[src/rtl/mac_pkg.sv]
// Shared constants and types for the parametrised MAC datapath.
// The stage-1 record is sized for the widest supported product and is zero-extended.
package mac_pkg;

    localparam int DEF_DATA_W = 4;
    localparam int DEF_ACC_W  = 16;
    localparam int DEF_LEN    = 8;

    // Upper bound on 2*DATA_W so the stage-1 record can live in the package.
    localparam int MAX_PROD_W = 64;

    function automatic int cnt_width(input int len);
        return (len > 1) ? $clog2(len) : 1;
    endfunction

    typedef struct packed {
        logic [MAX_PROD_W-1:0] product;
        logic                  valid;
        logic                  last;
    } s1_rec_t;

endpackage

[src/rtl/mac_mult_stage.sv]
// Combinational unsigned DATA_W x DATA_W multiplier used by the MAC product stage.
// Kept separate so array or tree implementations can be dropped in later.
module mac_mult_stage
    import mac_pkg::*;
#(
    parameter int DATA_W = DEF_DATA_W
) (
    input  logic [DATA_W-1:0]   a,
    input  logic [DATA_W-1:0]   b,
    output logic [2*DATA_W-1:0] p
);

    assign p = {{DATA_W{1'b0}}, a} * {{DATA_W{1'b0}}, b};

endmodule

[src/rtl/param_mac_unit.sv]
// Pipelined dot-product MAC: product register, accumulator, valid/ready result register.
// Define MAC_SAT_EN to clamp on overflow; otherwise results wrap modulo 2^ACC_W.
module param_mac_unit
    import mac_pkg::*;
#(
    parameter int DATA_W = DEF_DATA_W,
    parameter int ACC_W  = DEF_ACC_W,
    parameter int LEN    = DEF_LEN
) (
    input  logic              clk,
    input  logic              rst,
    input  logic              in_valid,
    output logic              in_ready,
    input  logic [DATA_W-1:0] a,
    input  logic [DATA_W-1:0] b,
    input  logic              clr,
    output logic              out_valid,
    input  logic              out_ready,
    output logic [ACC_W-1:0]  out_acc,
    output logic              out_ovf
);

    localparam int CNT_W  = cnt_width(LEN);
    localparam int PROD_W = 2 * DATA_W;
    localparam int SUM_W  = ((ACC_W > MAX_PROD_W) ? ACC_W : MAX_PROD_W) + 1;
    localparam logic [CNT_W-1:0] LAST_IDX = CNT_W'(LEN - 1);

    if (ACC_W < 2 * DATA_W) begin : g_acc_w_check
        $error("param_mac_unit: ACC_W must be at least 2*DATA_W");
    end
    if (LEN < 1) begin : g_len_check
        $error("param_mac_unit: LEN must be at least 1");
    end
    if (PROD_W > MAX_PROD_W) begin : g_prod_w_check
        $error("param_mac_unit: 2*DATA_W exceeds MAX_PROD_W");
    end

    logic              stall;
    logic              accept;
    logic              is_last;
    logic              fire;
    logic [CNT_W-1:0]  cnt;
    logic [PROD_W-1:0] prod;
    s1_rec_t           s1;
    logic [ACC_W-1:0]  acc_q;
    logic              ovf_q;
    logic [SUM_W-1:0]  sum;
    logic              sum_ovf;
    logic [ACC_W-1:0]  acc_next;
    logic              ovf_next;

    // A held result freezes the whole pipe; clr wins over any new beat.
    assign stall    = out_valid && !out_ready;
    assign in_ready = !clr && !stall;
    assign accept   = in_valid && in_ready;
    assign is_last  = (cnt == LAST_IDX);
    assign fire     = s1.valid && !stall && !clr;

    mac_mult_stage #(
        .DATA_W (DATA_W)
    ) u_mult (
        .a (a),
        .b (b),
        .p (prod)
    );

    always_ff @(posedge clk) begin
        if (rst || clr) begin
            cnt <= '0;
        end else if (accept) begin
            cnt <= is_last ? '0 : cnt + 1'b1;
        end
    end

    always_ff @(posedge clk) begin
        if (rst || clr) begin
            s1 <= '0;
        end else if (!stall) begin
            s1.valid   <= accept;
            s1.last    <= is_last;
            s1.product <= MAX_PROD_W'(prod);
        end
    end

    // Any bit at or above ACC_W in the wide sum means this term overflowed.
    always_comb begin
        sum      = {{(SUM_W-ACC_W){1'b0}}, acc_q} + {{(SUM_W-MAX_PROD_W){1'b0}}, s1.product};
        sum_ovf  = |sum[SUM_W-1:ACC_W];
        ovf_next = ovf_q | sum_ovf;
`ifdef MAC_SAT_EN
        acc_next = sum_ovf ? '1 : sum[ACC_W-1:0];
`else
        acc_next = sum[ACC_W-1:0];
`endif
    end

    always_ff @(posedge clk) begin
        if (rst || clr) begin
            acc_q <= '0;
            ovf_q <= 1'b0;
        end else if (fire) begin
            if (s1.last) begin
                acc_q <= '0;
                ovf_q <= 1'b0;
            end else begin
                acc_q <= acc_next;
                ovf_q <= ovf_next;
            end
        end
    end

    // A completing block reloads the register even while the old result is being taken.
    always_ff @(posedge clk) begin
        if (rst) begin
            out_valid <= 1'b0;
            out_acc   <= '0;
            out_ovf   <= 1'b0;
        end else if (fire && s1.last) begin
            out_valid <= 1'b1;
            out_acc   <= acc_next;
            out_ovf   <= ovf_next;
        end else if (out_valid && out_ready) begin
            out_valid <= 1'b0;
        end
    end

endmodule

[config.mk]
export PLATFORM = asap7
export DESIGN_NAME = param_mac_unit
export DESIGN_NICKNAME = d
export VERILOG_FILES = /design/src/rtl/mac_pkg.sv /design/src/rtl/mac_mult_stage.sv /design/src/rtl/param_mac_unit.sv
export SDC_FILE = /design/constraint.sdc
export NUM_CORES = 1
export LEC_CHECK = 0
export BUFFER_PORTS_ARGS = -buffer_cell BUFx2_ASAP7_75t_R
export CAP_MARGIN = 20
export CORE_MARGIN = 1
export CORE_UTILIZATION = 25
export CORNER = BC
export DETAILED_ROUTE_END_ITERATION = 6
export PLACE_DENSITY = 0.44
export SLEW_MARGIN = 15
export SYNTH_ARGS = -nofsm -noshare
export SYNTH_HDL_FRONTEND = slang
export SYNTH_SLANG_ARGS = --single-unit
[constraint.sdc]
# times in ps, capacitances in fF
create_clock -name clk -period 470 [get_ports clk]
set_clock_uncertainty 10 [all_clocks]
set_input_delay 23.5 -clock clk [delete_from_list [all_inputs] [get_ports clk]]
set_output_delay 23.5 -clock clk [all_outputs]
set_load 1 [all_outputs]
# == Yosys cells after proc, flatten, opt, wreduce, memory -nomap -nowiden ==
# Cells that the tools add are included.
# word_totals
word_cells,32
inputBits,13
reg_bits,48
output_inout_bits,19
# classes
bitwise_logic,1
reduce_logical,13
addsub,2
mux,5
eq_ne,1
n_mul,1
# ops
cell,count
49-bit OR reduction,1
16-bit by 8-bit adder with 17-bit output,1
16-bit two-way mux,1
4-bit by 4-bit multiplier with 8-bit output,1
1-bit logical AND,7
"3-bit by 1-bit adder with 3-bit output, second input constant",1
"3-bit == test, second input constant",1
1-bit logical NOT,3
1-bit two-way mux,3
3-bit two-way mux,1
2-bit nonzero test,1
1-bit logical OR,1
1-bit bitwise OR,1

# == Longest topological paths before layout ==
# Gate-level depths: netlist of run 1.
# logic_depth
ltp_word,7
mapped_depth,11
mapped_depth_nobuf,10

# == Cells and area by module ==
# Synthesis of run 1 repeated with hierarchy kept, for this count alone.
# hier_totals
cells_unflattened,381
hier_area_um2,47.662
# by_module_without_submodules
mod,cells_per_inst,instances,seq_area_each_um2,area_each_um2
param_mac_unit,305,1,13.997,39.133
mac_mult_stage,76,1,0.000,8.529

# == Worst setup path before layout of run 1 ==
# No wires, ideal clock.
# synth_path
kind,in2reg
start,in a[0]
end,reg s1[7] (netlist bit)
path_slack_ps,165.3
required_ps,444.6
stages,11
setup_ps,15.4
t_arrival_ps,279.3
n_path_buf,1
cell_sequence,BUFx2 -> AND2x2 -> XNOR2x2 -> XNOR2x2 -> FAx1 -> INVx1 -> AND5x1 -> AO31x2 -> MAJx2 -> OR3x1 -> AND4x1
# synth_between
elab_chain_len,1
# synth_lines
item,line_no,source
start: declaration,param_mac_unit.sv:14,"input logic [DATA_W-1:0] a,"
4-bit by 4-bit multiplier with 8-bit output,mac_mult_stage.sv:13,"assign p = {{DATA_W{1'b0}}, a} * {{DATA_W{1'b0}}, b};"
end: declaration,param_mac_unit.sv:44,s1_rec_t s1;
# Every way passes these cells.
# A chain may end at the register's enable or synchronous reset.

# == Worst setup path after layout of run 1 ==
# layout_path
start,reg out_valid
end,reg out_acc[10]
# layout_between
elab_chain_len,5
# layout_lines
item,line_no,source
start: declaration,param_mac_unit.sv:17,"output logic out_valid,"
start signal: assignment,param_mac_unit.sv:115,out_valid <= 1'b0;
start signal: assignment,param_mac_unit.sv:119,out_valid <= 1'b1;
start signal: assignment,param_mac_unit.sv:123,out_valid <= 1'b0;
1-bit logical AND,param_mac_unit.sv:53,assign stall = out_valid && !out_ready;
1-bit logical NOT,n/a,
1-bit logical AND (2 in series),param_mac_unit.sv:57,assign fire = s1.valid && !stall && !clr;
1-bit logical AND,param_mac_unit.sv:118,end else if (fire && s1.last) begin
end signal: assignment,param_mac_unit.sv:120,out_acc <= acc_next;
end: declaration,param_mac_unit.sv:19,"output logic [ACC_W-1:0] out_acc,"
# Every way passes these cells.

==> impl_metrics.py, run 1 <==
metrics = {
    "logic_synthesis": {
        "syn_area_sq_um": 51.2,
        "synth_ff_type": "DFFHQNx1",
        "yosys.cell_types.count": 40,
        "syn_nets": 434,
        "yosysSeqAreaShare_pct": 27.3,
        "synth-seq-cells": 48,
        "synthArstFlopShare_pct": 0,
        "synth_warnings": 1,
        "syn_inst": 417,
        "avgSynthCellArea_sq_um": 0.123,
    },
    "clocking": {
        "cts_tree": "done",
        "htreeDepth": 2,
        "cts_buffers": 5,
        "insertion_delay_ps": 45,
        "cts.sinks": 48,
        "cts_buffer_depth": 2,
        "root_buffer": "BUFx4",
        "cts_resized": 0,
        "clkTransAtPathRegs_ps": 21,
    },
    "global_routing": {
        "grt_pass1_vias": 3229,
        "grt.overflow.total": 0,
        "grt_start_max_net_pins": 36,
        "grtUsageTotal_pct": 4.70,
        "grt_pass1_wl_microns": 1590,
    },
    "drt": {
        "via_per_inst": 6.41,
        "wl_per_cell_microns": 1.90,
        "drtIter0Drc": 64,
        "vias": 3419,
        "routed_wl_microns": 1010,
        "antenna_left": 0,
        "firstDrtPassIters": 2,
        "drc": 0,
    },
    "status": {
        "status": "completed",
    },
    "die": {
        "initial_core_util_pct": 25.6,
        "die_h_microns": 16.3,
        "core_area_sq_um": 200,
        "die_w_microns": 16.3,
        "rows": 52,
        "pin_count": 32,
        "design.die.area_sq_um": 266,
    },
    "critical_path": {
        "slowest_stage": "NAND2x1",
        "cpLargestDelayFamily": "simple AND/OR/NAND/NOR gates",
        "path_cells": "NOR2x1 > NOR3x1 > NAND2x1 > AND2x2 > OA21x2",
        "crit_required_ps": 498,
        "crit_buf_inv": 0,
        "slowest_delay_ps": 64,
        "start_kind": "register",
        "cp_data_arrival_time_ps": 317,
        "cp_max_fo": 17,
        "reg2reg_slack_ps": 181,
        "worstSetupPathType": "reg -> reg",
        "endpoint_kind": "register",
    },
    "sta": {
        "fin_crit_sh_pct": 61.5,
        "hold_viol": 0,
        "rsz0062_at_grt": "false",
        "finalCriticalPeriod_ps": 289,
        "maxSlewViolCount": 0,
        "slew_headroom_pct": 47.1,
        "finalSetupViolCount": 0,
        "max_freq_ghz": 3.46,
        "setup_tns_ps": 0,
        "fin_hold_ws_ps": 7.73,
        "worst_slew_pin_slew_ps": 169,
    },
    "finish": {
        "final_cell_mix": "INVx1 (48), DFFHQNx1 (48), BUFx2 (36)",
        "utilization_pct": 27.4,
        "nets": 446,
        "drive_above_1_share_pct": 39.4,
        "n_antenna_cell": 0,
        "synthToLayoutAreaGrowth_pct": 6.92,
    },
    "power_and_ir_drop": {
        "power_density_nw_per_um2": 5650,
        "p_leak_uw": 0.0367,
        "vdd_ir_drop_max_v": 0.00138,
    },
    "job": {
        "drv_cap": 0,
    },
    "hold_path": {
        "hp-class": "in -> reg",
    },
    "placed_design": {
        "place.gp.congestion": 0.541,
        "portBuffers": 31,
        "dp_hpwl_microns": 722,
    },
}
[kinds of logic after synthesis]
| family | Yosys count | synth area share (%) |
|---|---|---|
| AO/OA/AOI/OAI | 98 | 23.5 |
| AND/OR/NAND/NOR | 157 | 28.6 |
| buffers and inverters | 80 | 10.0 |
| adder cells (fa/ha/maj) | 12 | 3.64 |
| XOR/XNOR | 22 | 6.89 |
| flip-flops | 48 | 27.3 |
[power breakdown]
| part | leakage (uW) | total (uW) | switching (uW) | internal [uW] |
|---|---|---|---|---|
| Sequential | 0.00791 | 160 | 3.76 | 156 |
| Clock | 0.000652 | 93.8 | 51.1 | 42.7 |
| Combinational | 0.0281 | 56.0 | 28.1 | 27.9 |
[per-layer routing]
layer  wire length (microns)  global-route usage (%)  share of wire (%)
M7                         0                       0                  0
M6                         0                       0                  0
M5                        17                    1.35                1.7
M4                        49                    1.27                4.8
M3                       469                    8.94                 46
M2                       474                    11.3                 47
[worst min-delay path, stage by stage]
cell and delay (ps):
BUFx2 10, BUFx2 17, OA33x2 17, OAI22x1 6
[through the flow]
stage	power [uW]	worst slack (ps)	instance area, sq um	instances
finish	310	181	54.8	533
global route	319	164	54.8	533
CTS	313	175	54.8	533
detailed placement	222	156	53.7	522
global placement	222	157	53.7	522
floorplan	217	165	51.2	417
[final timing paths]
path,startpoint,end,cells after the start
worst max register to register,out_valid,out_acc[10],5
worst max-delay path,out_valid,out_acc[10],5
worst min register to register,out_ovf,out_ovf,1
worst min-delay path,rst,acc_q[7],4
[registers in the layout (all words and copies together) (netlist names)]
signal     flops
acc_q         16
out_valid      1
s1            10
cnt            3
out_ovf        1
out_acc       16
ovf_q          1
[Yosys cell counts (9+ instances only)]
master / count / area, sq um
DFFHQNx1: 48 / 14.0
INVx1: 48 / 2.10
AND2x2: 27 / 2.36
OA21x2: 26 / 2.65
OR3x1: 23 / 2.01
BUFx2: 22 / 1.60
NAND2x1: 22 / 1.92
NOR2x1: 19 / 1.66
AND3x1: 18 / 1.57
AO21x1: 17 / 1.49
OR2x2: 14 / 1.22
AND4x1: 13 / 1.33
OA211x2: 13 / 1.52
XNOR2x2: 13 / 2.08
XOR2x2: 9 / 1.44
[area by class of cell]
cell class,count,area (sq um)
Tap cell,104,3.03
Inverter,48,2.10
Timing Repair Buffer,37,2.73
Sequential cell,48,14.0
Fill cell,915,145
Clock buffer,7,0.816
Multi-Input combinational cell,289,32.1
[what timing repair did]
action | in CTS | in global routing
hold buffers | 4 | 0
setup buffers | 0 | 0
hold endpoints to repair | 8 | 0
Power figures use the tool's default switching activity.
==> inputs of run 2 (changes only) <==
- PLACE_DENSITY: 0.44 -> 0.45
- clock period: 470 -> 260 ps (I/O delays scaled with it)
==> run 2 against run 1 <==
  * Worst setup slack worse by 170 ps
  * Utilization up 2.2 points
  * Wire length up 3.1%
  * Cell count increased by 8.4%
  * Combinational power grew 110%
==> impl_metrics.py, run 2 (synthesis results as in run 1) <==
metrics = {
    "status": {
        "status": "completed",
    },
    "sta": {
        "rsz0062_at_grt": "false",
        "finalCriticalPeriod_ps": 253,
        "max_freq_ghz": 3.95,
        "fin_crit_sh_pct": 97.4,
        "fin_hold_ws_ps": 6.04,
        "worst_slew_pin_slew_ps": 96.1,
        "finalSetupViolCount": 0,
        "maxSlewViolCount": 0,
        "slew_headroom_pct": 70.0,
        "hold_viol": 0,
        "setup_tns_ps": 0,
    },
    "clocking": {
        "root_buffer": "BUFx4",
        "clkTransAtPathRegs_ps": 23,
        "cts_buffers": 5,
        "insertion_delay_ps": 46,
        "htreeDepth": 2,
        "cts.sinks": 48,
        "cts_tree": "done",
        "cts_buffer_depth": 2,
    },
    "drt": {
        "wl_per_cell_microns": 1.80,
        "vias": 3677,
        "antenna_left": 0,
        "drtIter0Drc": 85,
        "firstDrtPassIters": 4,
        "via_per_inst": 6.36,
        "routed_wl_microns": 1040,
        "drc": 0,
    },
    "finish": {
        "fin_area_sq_um": 59.2,
        "reg_top3": "acc_q (16), out_acc (16), s1 (10)",
        "final_cells": 578,
        "nets": 490,
        "n_antenna_cell": 0,
        "final_cell_mix": "INVx1 (48), DFFHQNx1 (48), BUFx2 (41)",
        "synthToLayoutAreaGrowth_pct": 15.5,
        "drive_above_1_share_pct": 45.1,
    },
    "global_routing": {
        "grt_start_max_net_pins": 20,
        "grtUsageTotal_pct": 4.91,
        "grt_pass1_wl_microns": 1690,
        "grt.overflow.total": 0,
        "grt_pass1_vias": 3502,
    },
    "power_and_ir_drop": {
        "combinationalPowerShare_pct": 18.8,
        "power_density_nw_per_um2": 10700,
        "power_switching_uw": 163,
        "pwr-share-seq_pct": 45.2,
        "p_leak_uw": 0.0422,
        "vdd_ir_drop_max_v": 0.00292,
        "switching_share_pct": 25.8,
        "pwr-share-clk_pct": 36.0,
        "internal_power_uw": 470,
    },
    "die": {
        "rows": 52,
        "design.die.area_sq_um": 266,
        "die_w_microns": 16.3,
        "core_area_sq_um": 200,
        "die_h_microns": 16.3,
        "pin_count": 32,
        "initial_core_util_pct": 25.6,
    },
    "critical_path": {
        "worstSetupPathType": "reg -> reg",
        "endpoint_kind": "register",
        "crit_required_ps": 288,
        "start_kind": "register",
        "cp_max_fo": 15,
        "cp_data_arrival_time_ps": 281,
    },
    "job": {
        "drv_cap": 0,
    },
    "hold_path": {
        "hp-class": "in -> reg",
    },
    "placed_design": {
        "dpl.cell_count": 558,
        "place.gp.congestion": 0.554,
        "post_dp_cell_area_sq_um": 56.9,
        "dp_hpwl_microns": 783,
        "portBuffers": 31,
    },
}
[run 2: cell types whose count changed in the layout (fill, tap and decap cells not counted), sizes merged]
cell,before,now
BUF,44,88
INV,48,49
[run 2: timing repair]
item	CTS	global route
hold buffers	10	0
setup buffers	2	0
setup endpoints to repair	1	0
endpoints found under the hold margin	13	0
gates resized for setup	0	0
[run 2: power groups by stage]
| stage | Sequential [uW] | Clock (uW) | Combinational [uW] |
|---|---|---|---|
| after CTS | 286 | 230 | 120 |
| final | 286 | 228 | 119 |
| after global routing | 287 | 239 | 125 |
| after global placement | 298 | 0 | 116 |
| after floorplan | 297 | 0 | 98.5 |
| after detailed placement | 298 | 0 | 117 |
[run 2: worst paths after layout]
path / depth (start not counted) / slack (ps) / end / from
worst max-delay path: 9 / 7 / acc_q[13] / acc_q[1]
worst min-delay path: 4 / 6 / out_valid / out_ready
worst max register to register: 9 / 7 / acc_q[13] / acc_q[1]
worst min register to register: 1 / 31 / out_ovf / out_ovf
[run 2: worst max-delay path, stage by stage (launching register included)]
cell      delay [ps]
DFFHQNx1          43
INVx1             17
FAx1              22
MAJx2             24
MAJx2             20
OA211x2           25
BUFx6f            17
NOR3x1            17
AND5x1            32
OR3x1             13
[run 2: area by class of cell]
cell class | instances | area, sq um
sequential | 48 | 14.0
inverter | 48 | 2.10
multi-input combinational | 289 | 32.2
clock inverter | 1 | 0.0729
clock buffer | 7 | 1.18
timing repair buffer | 81 | 6.55
tap | 104 | 3.03
fill | 916 | 141
[run 2: metal layers]
metal | GRT usage (%) | share of wire [%] | vias up | wire length (microns)
M7 | 0 | 0 | - | 0
M6 | 0 | 0 | 0 | 0
M5 | 1.03 | 1.4 | 0 | 15
M4 | 1.53 | 6.2 | 18 | 65
M3 | 9.87 | 48 | 139 | 500
M2 | 11.4 | 44 | 1986 | 460
M1 | - | - | 1534 | -
[run 2: metrics by stage]
stage,setup slack [ps],utilization [%],total power [uW]
detailed placement,-6.68,28.4,414
finish,6.70,29.6,633
global placement,-4.65,28.4,414
global route,0.742,29.6,650
CTS,7.46,29.6,637
floorplan,-20.3,-,396
==> inputs of run 3 (changes only) <==
- BUFFER_PORTS_ARGS: -buffer_cell BUFx2_ASAP7_75t_R -> -buffer_cell BUFx3_ASAP7_75t_R
==> run 3 against run 2 <==
  * Register-to-register slack better by 6 ps
  * Worst setup slack better by 6.1 ps
  * First-iteration DRC count is 13% higher
  * Wire length down 1.2%
  * Critical path type unchanged
  * Die area unchanged
  * Critical endpoint unchanged
  * Global-route usage is 0.14 points lower
  * Sequential cell count unchanged
  * Sequential power barely moved
==> impl_metrics.py, run 3 (synthesis results as in run 1) <==
metrics = {
    "clocking": {
        "cts_tree": "done",
        "cts.sinks": 48,
        "cts_buffer_depth": 2,
        "clkTransAtPathRegs_ps": 22,
        "root_buffer": "BUFx4",
        "cts_buffers": 5,
        "insertion_delay_ps": 45,
        "htreeDepth": 2,
    },
    "critical_path": {
        "reg2reg_depth": 9,
        "cp_data_arrival_time_ps": 275,
        "timing.rr.end": "acc_q[13]",
        "timing.rr.start": "acc_q[1]",
        "start_kind": "register",
        "endpoint_kind": "register",
        "reg2reg_slack_ps": 13,
        "cp_max_fo": 15,
        "crit_required_ps": 288,
        "worstSetupPathType": "reg -> reg",
    },
    "sta": {
        "max_freq_ghz": 4.05,
        "slew_headroom_pct": 69.8,
        "rsz0062_at_grt": "false",
        "hold_viol": 0,
        "finalSetupViolCount": 0,
        "finalCriticalPeriod_ps": 247,
        "fin_crit_sh_pct": 95.1,
        "maxSlewViolCount": 0,
        "worst_slew_pin_slew_ps": 96.7,
        "final.setup.worst_slack_ps": 12.8,
    },
    "job": {
        "drv_cap": 0,
    },
    "die": {
        "rows": 52,
        "die_w_microns": 16.3,
        "pin_count": 32,
        "die_h_microns": 16.3,
        "initial_core_util_pct": 25.6,
        "design.die.area_sq_um": 266,
        "core_area_sq_um": 200,
    },
    "hold_path": {
        "min_path_cells": 4,
        "hold_end": "out_acc[14]",
        "hp-class": "in -> reg",
        "hp-start": "rst",
    },
    "global_routing": {
        "grt_use_m3_pct": 9.71,
        "grt.overflow.total": 0,
        "grt_use_m4_pct": 1.23,
        "busiest_layer": "M2",
        "m2_usage_pct": 11.2,
        "grt_pass1_vias": 3429,
        "grt_start_max_net_pins": 19,
        "grtUsageTotal_pct": 4.78,
        "grt_pass1_wl_microns": 1650,
    },
    "finish": {
        "nets": 483,
        "layout_commonest_cell": "BUFx3",
        "reg_top3": "acc_q (16), out_acc (16), s1 (10)",
        "fill_cells": 914,
        "n_antenna_cell": 0,
        "final_cells": 571,
        "final_cell_mix": "BUFx3 (64), INVx1 (48), DFFHQNx1 (48)",
        "drive_above_1_share_pct": 44.3,
        "synthToLayoutAreaGrowth_pct": 15.2,
    },
    "placed_design": {
        "dpl.cell_count": 552,
        "dp_slack_ps": -6.05,
        "portBuffers": 31,
        "place.gp.congestion": 0.535,
        "dp_hpwl_microns": 776,
    },
    "status": {
        "status": "completed",
    },
    "power_and_ir_drop": {
        "vdd_ir_drop_max_v": 0.00375,
        "p_leak_uw": 0.0423,
        "power_density_nw_per_um2": 10700,
    },
    "drt": {
        "routed_wl_microns": 1030,
        "drc": 0,
        "wl_per_cell_microns": 1.80,
        "via_per_inst": 6.33,
        "drtIter0Drc": 96,
        "antenna_left": 0,
        "vias": 3612,
        "firstDrtPassIters": 3,
    },
}
run 3: layer usage:
layer  vias up  wire length (microns)  share of wire [%]
M7           -                      0                  0
M6           0                      0                  0
M5           0                     15                1.5
M4          13                     50                4.9
M3         106                    500                 49
M2        1973                    463                 45
M1        1520                      -                  -
run 3: final cells by class:
class                      count  area (sq um)  area share (%)
sequential                    48          14.0            23.7
timing repair buffer          74          6.40            10.8
inverter                      48          2.10            3.56
tap                          104          3.03            5.14
clock inverter                 1        0.0729           0.124
multi-input combinational    289          32.2            54.6
clock buffer                   7          1.18            2.00
run 3: repair_timing:
action	CTS	global route
setup endpoints to repair	0	3
endpoints found under the hold margin	16	0
setup buffers	0	2
hold buffers	9	0
resized for setup	0	0
run 3: where the power goes:
group          total [uW]  leakage, uW  internal, uW  switching (uW)
Combinational         119       0.0333          62.9            55.8
Sequential            286      0.00791           282            4.84
Clock                 226      0.00111           125             101
run 3: worst max-delay path by stage:
stage                        start    endpoint  slack, ps  cells after the start
final                     acc_q[1]   acc_q[13]         13                      9
after global routing      acc_q[1]   acc_q[13]          5                      9
after CTS                 acc_q[1]  out_acc[8]          1                      9
after detailed placement      b[3]       s1[8]         -6                     11
after global placement        b[3]       s1[8]         -3                     11
after floorplan               a[0]       s1[7]        -20                     11
run 3: worst max-delay path: stages, from the launching register on:
cell and delay [ps]:
DFFHQNx1 41, INVx1 15, FAx1 22, MAJx2 25, MAJx2 21, OA211x2 25, BUFx6f 18, NOR3x1 16
AND5x1 32, OR3x1 12
run 3: metrics by stage:
| stage | hold slack (ps) | utilization (%) | power [uW] | TNS, ps | instance area [sq um] |
|---|---|---|---|---|---|
| 6_report | 0.512 | 29.5 | 631 | 0 | 59.0 |
| 3_3_place_gp | 20.0 | 28.4 | 414 | -4.45 | 56.9 |
| 3_5_place_dp | 20.1 | 28.4 | 415 | -9.40 | 56.9 |
| 2_1_floorplan | 19.7 | - | 396 | -47.9 | 51.9 |
| 4_1_cts | 0.253 | 29.4 | 638 | 0 | 58.8 |
| 5_1_grt | 0.367 | 29.5 | 650 | 0 | 59.0 |
